<file path="config.mk">
export PLATFORM = asap7
export DESIGN_NAME = uart_tx_frame
export DESIGN_NICKNAME = d
export VERILOG_FILES = /design/src/rtl/uart_tx_frame.sv
export SDC_FILE = /design/constraint.sdc
export NUM_CORES = 1
export LEC_CHECK = 0
export BUFFER_PORTS_ARGS = -buffer_cell BUFx3_ASAP7_75t_R
export CAP_MARGIN = 0
export CORE_ASPECT_RATIO = 0.5
export CORE_MARGIN = 2
export CORE_UTILIZATION = 29
export CORNER = BC
export DETAILED_ROUTE_END_ITERATION = 8
export PLACE_DENSITY_LB_ADDON = 0.05
export SLEW_MARGIN = 20
export SYNTH_ARGS = -nofsm -noshare
export SYNTH_HDL_FRONTEND = slang
export SYNTH_SLANG_ARGS = --single-unit
</file>
<file path="constraint.sdc">
# times in ps, capacitances in fF
create_clock -name clkdv -period 200 [get_ports clkdv]
set_input_delay 40 -clock clkdv [delete_from_list [all_inputs] [get_ports clkdv]]
set_output_delay 40 -clock clkdv [all_outputs]
set_load 0.5 [all_outputs]
</file>
<file path="src/rtl/uart_tx_frame.sv">
// 8E1 (or 8N1) serial transmitter with a registered TxD.
// One byte is accepted per frame; writes made while busy or disabled are dropped.
module uart_tx_frame #(
   parameter int BIT_CYCLES = 16,
   parameter bit PARITY_EN  = 1'b1
) (
   input  logic       clkdv,
   input  logic       reset,
   input  logic       Tx_EN,
   input  logic       Tx_WR,
   input  logic [7:0] Tx_DATA,
   output logic       TxD,
   output logic       Tx_BUSY,
   output logic       Tx_DONE
);

   localparam int CW = $clog2(BIT_CYCLES);
   localparam logic [CW-1:0] LAST = CW'(BIT_CYCLES - 1);

   typedef enum logic [2:0] {
      IDLE,
      START,
      DATA,
      PARITY,
      STOP
   } state_t;

   state_t        state, state_d;
   logic [7:0]    shreg, shreg_d;
   logic          par, par_d;
   logic [2:0]    bit_cnt, bit_d;
   logic [CW-1:0] cyc, cyc_d;
   logic          txd_d, busy_d, done_d;
   logic          last;

   assign last = (cyc == LAST);

   always_comb begin
      state_d = state;
      shreg_d = shreg;
      par_d   = par;
      bit_d   = bit_cnt;
      cyc_d   = cyc;
      done_d  = 1'b0;
      unique case (state)
         IDLE: begin
            if (Tx_WR && Tx_EN) begin
               state_d = START;
               shreg_d = Tx_DATA;
               par_d   = ^Tx_DATA;
               bit_d   = '0;
               cyc_d   = '0;
            end
         end
         START: begin
            cyc_d = last ? '0 : cyc + CW'(1);
            if (last) state_d = DATA;
         end
         DATA: begin
            cyc_d = last ? '0 : cyc + CW'(1);
            if (last) begin
               shreg_d = shreg >> 1;
               bit_d   = bit_cnt + 3'd1;
               if (bit_cnt == 3'd7)
                  state_d = PARITY_EN ? PARITY : STOP;
            end
         end
         PARITY: begin
            cyc_d = last ? '0 : cyc + CW'(1);
            if (last) state_d = STOP;
         end
         STOP: begin
            cyc_d = last ? '0 : cyc + CW'(1);
            if (last) begin
               state_d = IDLE;
               done_d  = 1'b1;
            end
         end
         default: state_d = IDLE;
      endcase
   end

   // TxD is derived from the next state so the pin changes on the same edge as the state
   always_comb begin
      txd_d = 1'b1;
      unique case (state_d)
         START:   txd_d = 1'b0;
         DATA:    txd_d = shreg_d[0];
         PARITY:  txd_d = par_d;
         default: txd_d = 1'b1;
      endcase
   end

   assign busy_d = (state_d != IDLE);

   always_ff @(posedge clkdv or posedge reset) begin
      if (reset) begin
         state   <= IDLE;
         shreg   <= '0;
         par     <= 1'b0;
         bit_cnt <= '0;
         cyc     <= '0;
         TxD     <= 1'b1;
         Tx_BUSY <= 1'b0;
         Tx_DONE <= 1'b0;
      end else begin
         state   <= state_d;
         shreg   <= shreg_d;
         par     <= par_d;
         bit_cnt <= bit_d;
         cyc     <= cyc_d;
         TxD     <= txd_d;
         Tx_BUSY <= busy_d;
         Tx_DONE <= done_d;
      end
   end

endmodule

</file>
Yosys cells after proc, flatten, opt, wreduce, memory -nomap -nowiden. Index checks and enable logic that the tools add are counted.

Word-level logic and storage cells: 52. Input bits: 12. Register bits after elaboration: 22. Output and inout bits: 3.

Multiplexer cells: 21. $add $sub $neg: 2. Reductions and logical operators: 9. Eq/ne operators: 11.

Operators with widths (count): $mux W3 (8); $mux W8 (2); $pmux W8 S2 (1); $pmux W3 S5 (1); $eq A3 B2 Y1 const B (4); $mux W4 (2); $pmux W4 S2 (1); $reduce_xor A8 Y1 (1); $eq A3 B1 Y1 const B (2); $eq A3 B3 Y1 const B (2); $pmux W3 S2 (1); $add A4 B1 Y4 const B (1); $eq A4 B4 Y1 const B (1); $mux W1 (4); $ne A2 B2 Y1 const B (2); $reduce_bool A2 Y1 (2); $reduce_or A4 Y1 (1); $add A3 B1 Y3 const B (1); $logic_not A3 Y1 (1); $pmux W1 S3 (1); $reduce_and A3 Y1 (1); $reduce_bool A3 Y1 (1); $reduce_and A2 Y1 (1); $logic_and A1 B1 Y1 (1).

Depth between registers and ports, before layout. Gate-level depths: netlist (run 1).

Word-level depth: 6. Gate-level depth with buffers: 8. Mapped depth without buffers: 5.

Worst setup path after synthesis (run 1). Ideal clock, no wire load.

Path type: flip-flop to flip-flop. Start: reg cyc[1]. End: reg TxD. Slack: -18.9 ps. Clock period less this slack: 218.9 ps. Required time: 194.3 ps. Stages on the path, launching flop included: 8. Library setup time: 5.7 ps. Path buffers: 2. Data arrival time: 213.1 ps. Cells stage by stage: DFFASRHQNx1 -> OR4x1 -> BUFx6f -> OR4x1 -> BUFx6f -> OA211x2 -> AND2x2 -> AO221x2.

Longest elaborated chain between the ends: 5. Elaborated cells on any way between the ends: 12. Those cells by class: eq/ne (4); mux (8).

Ends and longest elaborated chain: start: declaration (line 32) `logic [CW-1:0] cyc, cyc_d;`; start signal: assignment (line 111) `cyc <= cyc_d;`; $eq A4 B4 Y1 * (line 36) `assign last = (cyc == LAST);`; $mux W3, on equally long branches; $pmux W3 S5 (line 45) `unique case (state)`; $eq A3 B2 Y1 / $eq A3 B1 Y1 (equally long branches) (line 86) `unique case (state_d)`; $pmux W1 S3 * (line 86); named net txd_d (line 33) `logic txd_d, busy_d, done_d;`; end signal: assignment (line 112) `TxD <= txd_d;`; end: declaration (line 12) `output logic TxD,`.

The timed path passes the listed nets; every way through them passes the cells marked *. The select of a mux whose other input is x is not followed. A chain may end at the register's enable or synchronous reset.

Worst setup path in the final report (run 1).
Start: reg cyc[2]. End: reg TxD.

The elaborated chain is that of the path after synthesis.

==> impl_metrics.py, run 1 <==
metrics = {
    "layout": {
        "drive_gt1_frac": 0.320,
        "fillCellCount": 317,
        "syn2layout_area_growth_pct": 25.2,
        "antenna_cells": 0,
        "nNetsFinal": 185,
        "layout.cells.non_filler": 212,
    },
    "sta": {
        "fin_crit_sh": 0.972,
        "hold_viol_final": 0,
        "report.final.slew_viol_count": 0,
        "relSlewSlack": 0.730,
        "timing.hold.ws_ps": 11.8,
        "tightest_slew_ps": 86.5,
        "skew_ps": 1.86,
        "max_freq_ghz": 5.15,
        "fin_crit_ps": 194,
        "finalSetupViolations": 0,
        "rsz0062_at_grt": "false",
    },
    "global_route": {
        "grt_pass1_vias": 1173,
        "grtUsagem3": 0.0578,
        "grt_overflow_total": 0,
        "grt_pass1_wl_um": 587,
        "use_m2": 0.0688,
        "grt_usage": 0.0313,
        "grt_busiest_layer": "M2",
        "grtUsagem4": 0.0211,
        "grt_max_degree": 14,
    },
    "place": {
        "routabilityCongestion": 0.534,
        "dp_hpwl_um": 278,
        "io_buffers": 14,
        "placed_cells": 208,
    },
    "clocking": {
        "clock-sinks": 22,
        "clkLatencyLatePin_ps": 40,
        "hold_buffers": 0,
        "cts_max_level": 1,
        "cts_root_buf": "BUFx4",
        "post-cts-setup-buffer-count": 0,
        "cts_buffers": 3,
        "cts_buffer_depth": 2,
        "ctsResizeCount": 0,
        "cts.clk_slew.worst_paths_ps": 19,
        "cts_tree": "done",
    },
    "synth": {
        "synth_top_area_share": 0.461,
        "netlist_area_um2": 18.1,
        "synth_simple_gate_area_frac": 0.205,
        "synth_top_cell_by_area": "DFFASRHQNx1",
        "synth_comb_area_leader": "simple AND/OR/NAND/NOR gates",
        "ys_ff_latch": 22,
        "synthAdderAreaFrac": 0,
        "ys_warn_count": 1,
        "synth_seq_area_share": 0.461,
        "synth.distinct_cells": 28,
        "synth-xor-area-share": 0.0621,
        "syn-instance-count": 123,
        "ys_top_cells_by_area": "DFFASRHQNx1, NOR2x1, INVx1",
        "synth.avg_cell_area_um2": 0.147,
        "synth-compound-area-share": 0.185,
    },
    "floorplan": {
        "core-area_um2": 59.8,
        "start_util": 0.302,
        "ios": 15,
        "std_cell_rows": 20,
        "die_area_um2": 145,
        "die_y_um": 9.58,
        "die_w_um": 15.2,
    },
    "worst_hold_path": {
        "hp-class": "in -> reg",
    },
    "routing": {
        "ant_nets": 0,
        "wl_m3_um": 156,
        "num_vias": 1228,
        "drt-total-wl_um": 344,
        "wl_per_cell_um": 1.62,
        "drt-initial-drc-count": 21,
        "vias_per_cell": 5.79,
        "wl_m2_um": 146,
        "drt_pre_antenna_iters": 3,
        "remaining_drc_errors": 0,
        "wl_m4_um": 34,
    },
    "critical_path": {
        "critPathTopFamily": "simple AND/OR/NAND/NOR gates",
        "cp-end-kind": "register",
        "crit_fanout": 6,
        "crit_type": "reg -> reg",
        "arrival_ps": 231,
        "start_kind": "register",
        "cp_slowest_cell": "DFFASRHQNx1",
        "path_cells": "OR4x1 > BUFx6f > OR3x4 > AO21x1 > AND2x2 > AO221x2",
        "crit_buf_inv": 1,
        "cp.required_ps": 237,
        "cp_slowest_stage_delay_ps": 45,
    },
    "pwr": {
        "internal_power_w": 0.000472,
        "p_sw_w": 0.000254,
        "clock_power_share": 0.152,
        "power.density_nw_per_um2": 32100,
        "ir_drop_uv": 9900,
        "comb_power_share": 0.452,
        "p_sw_frac": 0.350,
        "pwr-share-seq": 0.396,
        "power.leakage_nw": 11.5,
    },
    "run_status": {
        "status": "finished clean",
    },
    "flow_run": {
        "drv_cap": 0,
    },
}
==> per-layer routing <==
metal / part of all wire / up-vias
M2: 0.42 / 693
M1: - / 487
M7: 0 / -
M3: 0.45 / 42
M5: 0.017 / 0
M6: 0 / 0
M4: 0.099 / 6
==> power by group through the flow <==
stage                     registers [W]  logic [W]  clock network, W
after global placement         0.000293   0.000330                 0
after detailed placement       0.000292   0.000330                 0
after floorplan                0.000295   0.000260                 0
final                          0.000287   0.000329          0.000110
after global routing           0.000292   0.000348          0.000117
after CTS                      0.000288   0.000332          0.000114
==> final timing paths <==
| check | startpoint | endpoint | slack, ps | cells after the start |
|---|---|---|---|---|
| max | cyc[2] | TxD | 6 | 6 |
| min | Tx_DATA[7] | shreg[7] | 12 | 2 |
| max reg2reg | cyc[2] | TxD | 6 | 6 |
| min reg2reg | par | par | 47 | 2 |
| max in group asynchronous | reset | bit_cnt[0] | 135 | 3 |
| min in group asynchronous | reset | par | 15 | 2 |
==> state kept, by name (all words and copies together), names as in the netlist <==
name	count
cyc	4
bit_cnt	3
state	3
Tx_BUSY	1
par	1
Tx_DONE	1
TxD	1
shreg	8
==> cell families after synthesis <==
logic type,after synthesis
compound gates,27
xor+xnor,7
buf+inv,27
flops,22
other cells,1
simple gates,39
==> final cells by class <==
class / instances / area [um^2] / share of cell area
Clock buffer: 4 / 0.481 / 0.0212
Inverter: 23 / 1.01 / 0.0444
Multi-Input combinational cell: 73 / 8.18 / 0.361
Sequential cell: 22 / 8.34 / 0.368
Tap cell: 40 / 1.17 / 0.0515
Tie cell: 22 / 0.962 / 0.0425
Timing Repair Buffer: 28 / 2.51 / 0.111
==> stage by stage <==
step / TNS, ps / utilization / area, um^2 / setup slack [ps] / power [W]
after CTS: 0 / 0.379 / 22.6 / 6.51 / 0.000733
after floorplan: -26.6 / - / 19.0 / -18.0 / 0.000554
after global routing: 0 / 0.379 / 22.6 / 3.37 / 0.000757
final: 0 / 0.379 / 22.6 / 5.68 / 0.000726
after global placement: 0 / 0.371 / 22.2 / 10.1 / 0.000623
after detailed placement: 0 / 0.371 / 22.2 / 8.31 / 0.000623
==> layout by cell type, fill, tap and decap left out, types with 4 or more instances in the layout <==
cell type / count
OAI21x1: 4
DFFASRHQNx1: 22
BUFx3: 27
NOR2x1: 12
AND2x2: 4
AO21x1: 4
AND3x1: 4
AO221x1: 6
TIEHIx1: 22
OR3x1: 5
NAND2x1: 5
INVx1: 23
XNOR2x2: 6
==> synth_stat cells <==
library cell,instances
INVx1,23
DFFASRHQNx1,22
NOR2x1,12
AO221x1,6
XNOR2x2,6
NAND2x1,5
OR3x1,5
AND2x2,4
AND3x1,4
AO21x1,4
OAI21x1,4
BUFx6f,3
OA21x2,3
AO221x2,2
AO32x1,2
NAND3x1,2
OA211x2,2
OR2x2,2
OR3x4,2
OR4x1,2
AO22x1,1
AOI211x1,1
AOI21x1,1
BUFx2,1
OAI22x1,1
OR4x2,1
TIEHIx1,1
XOR2x2,1
Note: power is estimated with default switching activity, not from simulation.
==> run 2: changes to the inputs <==
--- a/config.mk
+++ b/config.mk
@@ -7,7 +7,7 @@
 export LEC_CHECK = 0
 export BUFFER_PORTS_ARGS = -buffer_cell BUFx3_ASAP7_75t_R
 export CAP_MARGIN = 0
-export CORE_ASPECT_RATIO = 0.5
+export CORE_ASPECT_RATIO = 2
 export CORE_MARGIN = 2
 export CORE_UTILIZATION = 29
 export CORNER = BC
==> run 2 against run 1 <==
Net effect: clock skew rose by 0.31 ps; clock power barely moved; non-clock buffer count fell by 1; first-iteration DRC count rose by 9.5%; sequential share of layout area fell by 1.6 points; design area rose by 4.5%; combinational power barely moved; largest power group unchanged.
==> impl_metrics.py, run 2 (same netlist as run 1, synthesis figures left out) <==
metrics = {
    "pwr": {
        "power.leakage_nw": 11.2,
        "ir_drop_uv": 10400,
        "power.density_nw_per_um2": 30900,
    },
    "global_route": {
        "grt_usage": 0.0322,
        "grt_overflow_total": 0,
        "grt_pass1_vias": 1255,
        "grt_max_degree": 19,
        "grt_pass1_wl_um": 584,
    },
    "floorplan": {
        "start_util": 0.304,
        "die_area_um2": 145,
        "ios": 15,
        "die_y_um": 15.2,
        "core-area_um2": 59.5,
        "std_cell_rows": 40,
        "die_w_um": 9.58,
    },
    "sta": {
        "tightest_slew_ps": 111,
        "fin_crit_sh": 0.921,
        "hold_viol_final": 0,
        "report.final.slew_viol_count": 0,
        "rsz0062_at_grt": "false",
        "fin_crit_ps": 184,
        "skew_ps": 2.17,
        "finalSetupViolations": 0,
        "max_freq_ghz": 5.43,
        "relSlewSlack": 0.653,
    },
    "critical_path": {
        "critPathTopFamily": "simple AND/OR/NAND/NOR gates",
        "crit_type": "reg -> reg",
        "cp.required_ps": 237,
        "path_cells": "OR4x1 > OR4x1 > OA211x2 > AND2x2 > AO221x2",
        "crit_fanout": 4,
        "rrSetupSlack_ps": 16,
        "start_kind": "register",
        "cp-end-kind": "register",
        "r2r_end": "TxD",
        "cp_slowest_cell": "DFFASRHQNx1",
        "arrival_ps": 221,
        "crit_buf_inv": 0,
        "crit_top_cell": "OR4x1",
        "r2r_cells": 5,
        "worstReg2RegStart": "cyc[3]",
        "cp_slowest_stage_delay_ps": 44,
        "crit_cells": 5,
    },
    "routing": {
        "drt-total-wl_um": 366,
        "wl_m2_um": 121,
        "wl_m4_um": 18,
        "num_vias": 1229,
        "drt-initial-drc-count": 23,
        "vias_per_cell": 4.90,
        "drt_pre_antenna_iters": 2,
        "wl_per_cell_um": 1.46,
        "ant_nets": 0,
        "wl_m3_um": 214,
        "remaining_drc_errors": 0,
    },
    "clocking": {
        "hold_buffers": 0,
        "cts_max_level": 1,
        "cts.clk_slew.worst_paths_ps": 18,
        "cts_buffers": 3,
        "cts_buffer_depth": 2,
        "cts_tree": "done",
        "cts_root_buf": "BUFx4",
        "ctsResizeCount": 0,
        "clkLatencyLatePin_ps": 40,
        "clock-sinks": 22,
        "post-cts-setup-buffer-count": 0,
    },
    "worst_hold_path": {
        "min_to": "shreg[7]",
        "hold_path_depth": 2,
        "hold_start": "Tx_DATA[7]",
        "hp-class": "in -> reg",
    },
    "layout": {
        "top_register": "shreg",
        "largest_reg_flops": 8,
        "syn2layout_area_growth_pct": 30.9,
        "antenna_cells": 0,
        "fin_util": 0.398,
        "layout.cells.non_filler": 251,
        "final_common_cell": "BUFx3",
        "nNetsFinal": 184,
        "reg.largest.list": "shreg (8), cyc (4)",
        "layout_common_cells": "BUFx3, INVx1, DFFASRHQNx1, TIEHIx1, NOR2x1",
        "drive_gt1_frac": 0.316,
    },
    "place": {
        "dp_hpwl_um": 305,
        "routabilityCongestion": 0.523,
        "placed_cells": 247,
        "io_buffers": 14,
    },
    "flow_run": {
        "drv_cap": 0,
    },
    "run_status": {
        "status": "finished clean",
    },
}
## run 2: cell types whose count changed in the layout (fill, tap and decap cells not counted), sizes merged
cell | before | now
BUF | 32 | 31
## run 2: worst max path at each step
| stage | start | endpoint |
|---|---|---|
| after floorplan | cyc[0] | TxD |
| after global placement | cyc[3] | TxD |
| after detailed placement | cyc[0] | TxD |
| after CTS | cyc[0] | TxD |
| after global routing | cyc[0] | TxD |
| final | cyc[3] | TxD |
## run 2: cell type report
type                    count  area, um^2
tie cells                  22       0.962
repair buffers             27        2.36
fillers                   316        35.8
flip-flops and latches     22        8.34
multi-input cells          73        8.18
clock buffers               4       0.481
inverters                  23        1.01
well taps                  80        2.33
## run 2: metrics by stage
step	TNS (ps)	setup WS, ps	hold slack (ps)	area [um^2]	power (W)
after floorplan	-26.6	-18.0	42.6	19.0	0.000554
after global placement	0	16.8	46.7	23.2	0.000624
after detailed placement	0	16.1	46.5	23.2	0.000627
after CTS	0	14.6	11.5	23.7	0.000738
after global routing	0	9.62	10.9	23.7	0.000758
final	0	15.9	12.2	23.7	0.000730
## run 2: metal layers
| metal | global-route usage | vias to the layer above | share of wire |
|---|---|---|---|
| M3 | 0.0749 | 33 | 0.58 |
| M1 | - | 485 | - |
| M5 | 0.0154 | 0 | 0.030 |
| M7 | 0 | - | 0 |
| M4 | 0.0105 | 9 | 0.049 |
| M6 | 0 | 0 | 0 |
| M2 | 0.0536 | 702 | 0.33 |
## run 2: worst register-to-register path: stages (launching register included)
cell and delay, ps:
DFFASRHQNx1 44, OR4x1 34, OR4x1 34, OA211x2 29, AND2x2 16, AO221x2 24
## run 2: report_power, final
group / switching (W) / internal [W] / total [W]
logic: 0.000160 / 0.000169 / 0.000330
registers: 0.0000462 / 0.000244 / 0.000290
clock network: 0.0000518 / 0.0000585 / 0.000110
total: 0.000258 / 0.000472 / 0.000730
==> run 3: changes to the inputs <==
--- a/config.mk
+++ b/config.mk
@@ -13,6 +13,7 @@
 export CORNER = BC
 export DETAILED_ROUTE_END_ITERATION = 8
 export PLACE_DENSITY_LB_ADDON = 0.05
+export SKIP_CTS_REPAIR_TIMING = 1
 export SLEW_MARGIN = 20
 export SYNTH_ARGS = -nofsm -noshare
 export SYNTH_HDL_FRONTEND = slang
==> constraint.sdc (replaced) <==
# times in ps, capacitances in fF
create_clock -name clkdv -period 200 [get_ports clkdv]
set_input_delay 60 -clock clkdv [delete_from_list [all_inputs] [get_ports clkdv]]
set_output_delay 60 -clock clkdv [all_outputs]
set_load 0.5 [all_outputs]
==> run 3 against run 2 <==
Net effect: final cell count unchanged; wire length decreased by 0.55%; combinational power about the same; core utilization unchanged; global-route usage increased by 0.12 points; register-to-register slack got worse by 2 ps; non-clock buffer count unchanged; first-iteration DRC count increased by 87%; critical path type unchanged; largest cell class unchanged; highest routed layer unchanged.
==> impl_metrics.py, run 3 (same netlist as run 1, synthesis figures left out) <==
metrics = {
    "layout": {
        "drive_gt1_frac": 0.316,
        "largest_reg_flops": 8,
        "reg.largest.list": "shreg (8), cyc (4)",
        "top_register": "shreg",
        "final_common_cell": "BUFx3",
        "fillCellCount": 335,
        "antenna_cells": 0,
        "layout_common_cells": "BUFx3, INVx1, DFFASRHQNx1, TIEHIx1, NOR2x1",
        "syn2layout_area_growth_pct": 30.9,
        "nNetsFinal": 184,
        "fin_util": 0.398,
    },
    "floorplan": {
        "die_w_um": 9.58,
        "ios": 15,
        "die_y_um": 15.2,
        "start_util": 0.304,
        "core-area_um2": 59.5,
        "die_area_um2": 145,
        "std_cell_rows": 40,
    },
    "routing": {
        "wl_per_cell_um": 1.45,
        "ant_nets": 0,
        "drt-total-wl_um": 364,
        "drt_pre_antenna_iters": 3,
        "drt-initial-drc-count": 43,
        "vias_per_cell": 4.88,
        "remaining_drc_errors": 0,
        "num_vias": 1226,
    },
    "run_status": {
        "status": "finished clean",
    },
    "place": {
        "io_buffers": 14,
        "dp_hpwl_um": 311,
        "routabilityCongestion": 0.521,
        "dpl_worst_slack_ps": 15.4,
    },
    "critical_path": {
        "start_kind": "register",
        "cp-end-kind": "register",
        "arrival_ps": 214,
        "worstReg2RegStart": "cyc[3]",
        "cp.required_ps": 227,
        "r2r_cells": 5,
        "crit_type": "reg -> reg",
        "rrSetupSlack_ps": 14,
        "r2r_end": "TxD",
        "critPathLaunch": "cyc[3]",
        "crit_fanout": 4,
    },
    "sta": {
        "tightest_slew_ps": 42.5,
        "report.final.slew_viol_count": 0,
        "max_freq_ghz": 5.37,
        "relSlewSlack": 0.867,
        "setup_slack_ps": 13.8,
        "fin_crit_sh": 0.931,
        "hold_viol_final": 0,
        "rsz0062_at_grt": "false",
        "finalSetupViolations": 0,
        "finalSetupTns_ps": 0,
        "skew_ps": 2.14,
        "fin_crit_ps": 186,
    },
    "clocking": {
        "cts_tree": "done",
        "clock-sinks": 22,
        "clkLatencyLatePin_ps": 40,
        "cts_max_level": 1,
        "cts_buffer_depth": 2,
        "cts_buffers": 3,
        "cts_root_buf": "BUFx4",
        "cts.clk_slew.worst_paths_ps": 18,
    },
    "global_route": {
        "grt_pass1_wl_um": 599,
        "grt_max_degree": 17,
        "grt_usage": 0.0334,
        "grt_pass1_vias": 1251,
        "grt_overflow_total": 0,
    },
    "pwr": {
        "ir_drop_uv": 10300,
        "p_sw_w": 0.000255,
        "power.leakage_nw": 11.2,
        "comb_power_share": 0.451,
        "power.density_nw_per_um2": 30700,
        "pwr-share-seq": 0.400,
        "p_sw_frac": 0.351,
        "clock_power_share": 0.150,
        "internal_power_w": 0.000472,
    },
    "worst_hold_path": {
        "hp-class": "in -> async",
    },
    "flow_run": {
        "drv_cap": 0,
    },
}
-- run 3: cell counts in the layout (fill, tap and decap cells not counted) --
Identical to the previous run, type by type.
-- run 3: power groups by stage --
stage | Sequential (W) | Clock, W | Combinational, W
2_1_floorplan | 0.000295 | 0 | 0.000260
3_3_place_gp | 0.000295 | 0 | 0.000329
3_5_place_dp | 0.000296 | 0 | 0.000330
4_1_cts | 0.000292 | 0.000112 | 0.000331
5_1_grt | 0.000296 | 0.000115 | 0.000346
6_report | 0.000291 | 0.000109 | 0.000328
-- run 3: how the worst max path moves through the flow --
stage / slack, ps / cells after the start / end
3_5_place_dp: 15 / 5 / TxD
3_3_place_gp: 17 / 5 / TxD
6_report: 14 / 5 / TxD
4_1_cts: 13 / 5 / TxD
5_1_grt: 10 / 5 / TxD
2_1_floorplan: -18 / 8 / TxD
-- run 3: metrics by stage --
step,power (W),cells,hold WS (ps),instance area (um^2)
2_1_floorplan,0.000554,144,42.6,19.0
3_3_place_gp,0.000624,247,47.1,23.2
3_5_place_dp,0.000626,247,48.0,23.2
4_1_cts,0.000735,251,24.4,23.7
5_1_grt,0.000757,251,24.3,23.7
6_report,0.000727,251,24.3,23.7
-- run 3: metal layers --
metal  up-vias  global-route usage  share of wire  wire (um)
M5           0              0.0159          0.027         10
M1         485                   -              -          -
M7           -                   0              0          0
M2         684              0.0527           0.30        109
M3          49              0.0776           0.59        214
M6           0                   0              0          0
M4           8              0.0145          0.082         30
-- run 3: critical path, cell delays in order, from the launching register on --
cell         delay, ps
DFFASRHQNx1         44
OR4x1               34
OR4x1               34
INVx1               12
AO221x2             26
AO221x2             23
-- run 3: final cells by class --
type	instances	area, um^2	area share
multi-input combinational	73	8.18	0.346
clock buffer	4	0.481	0.0203
timing repair buffer	27	2.36	0.0998
sequential	22	8.34	0.352
tie	22	0.962	0.0407
inverter	23	1.01	0.0425
tap	80	2.33	0.0986
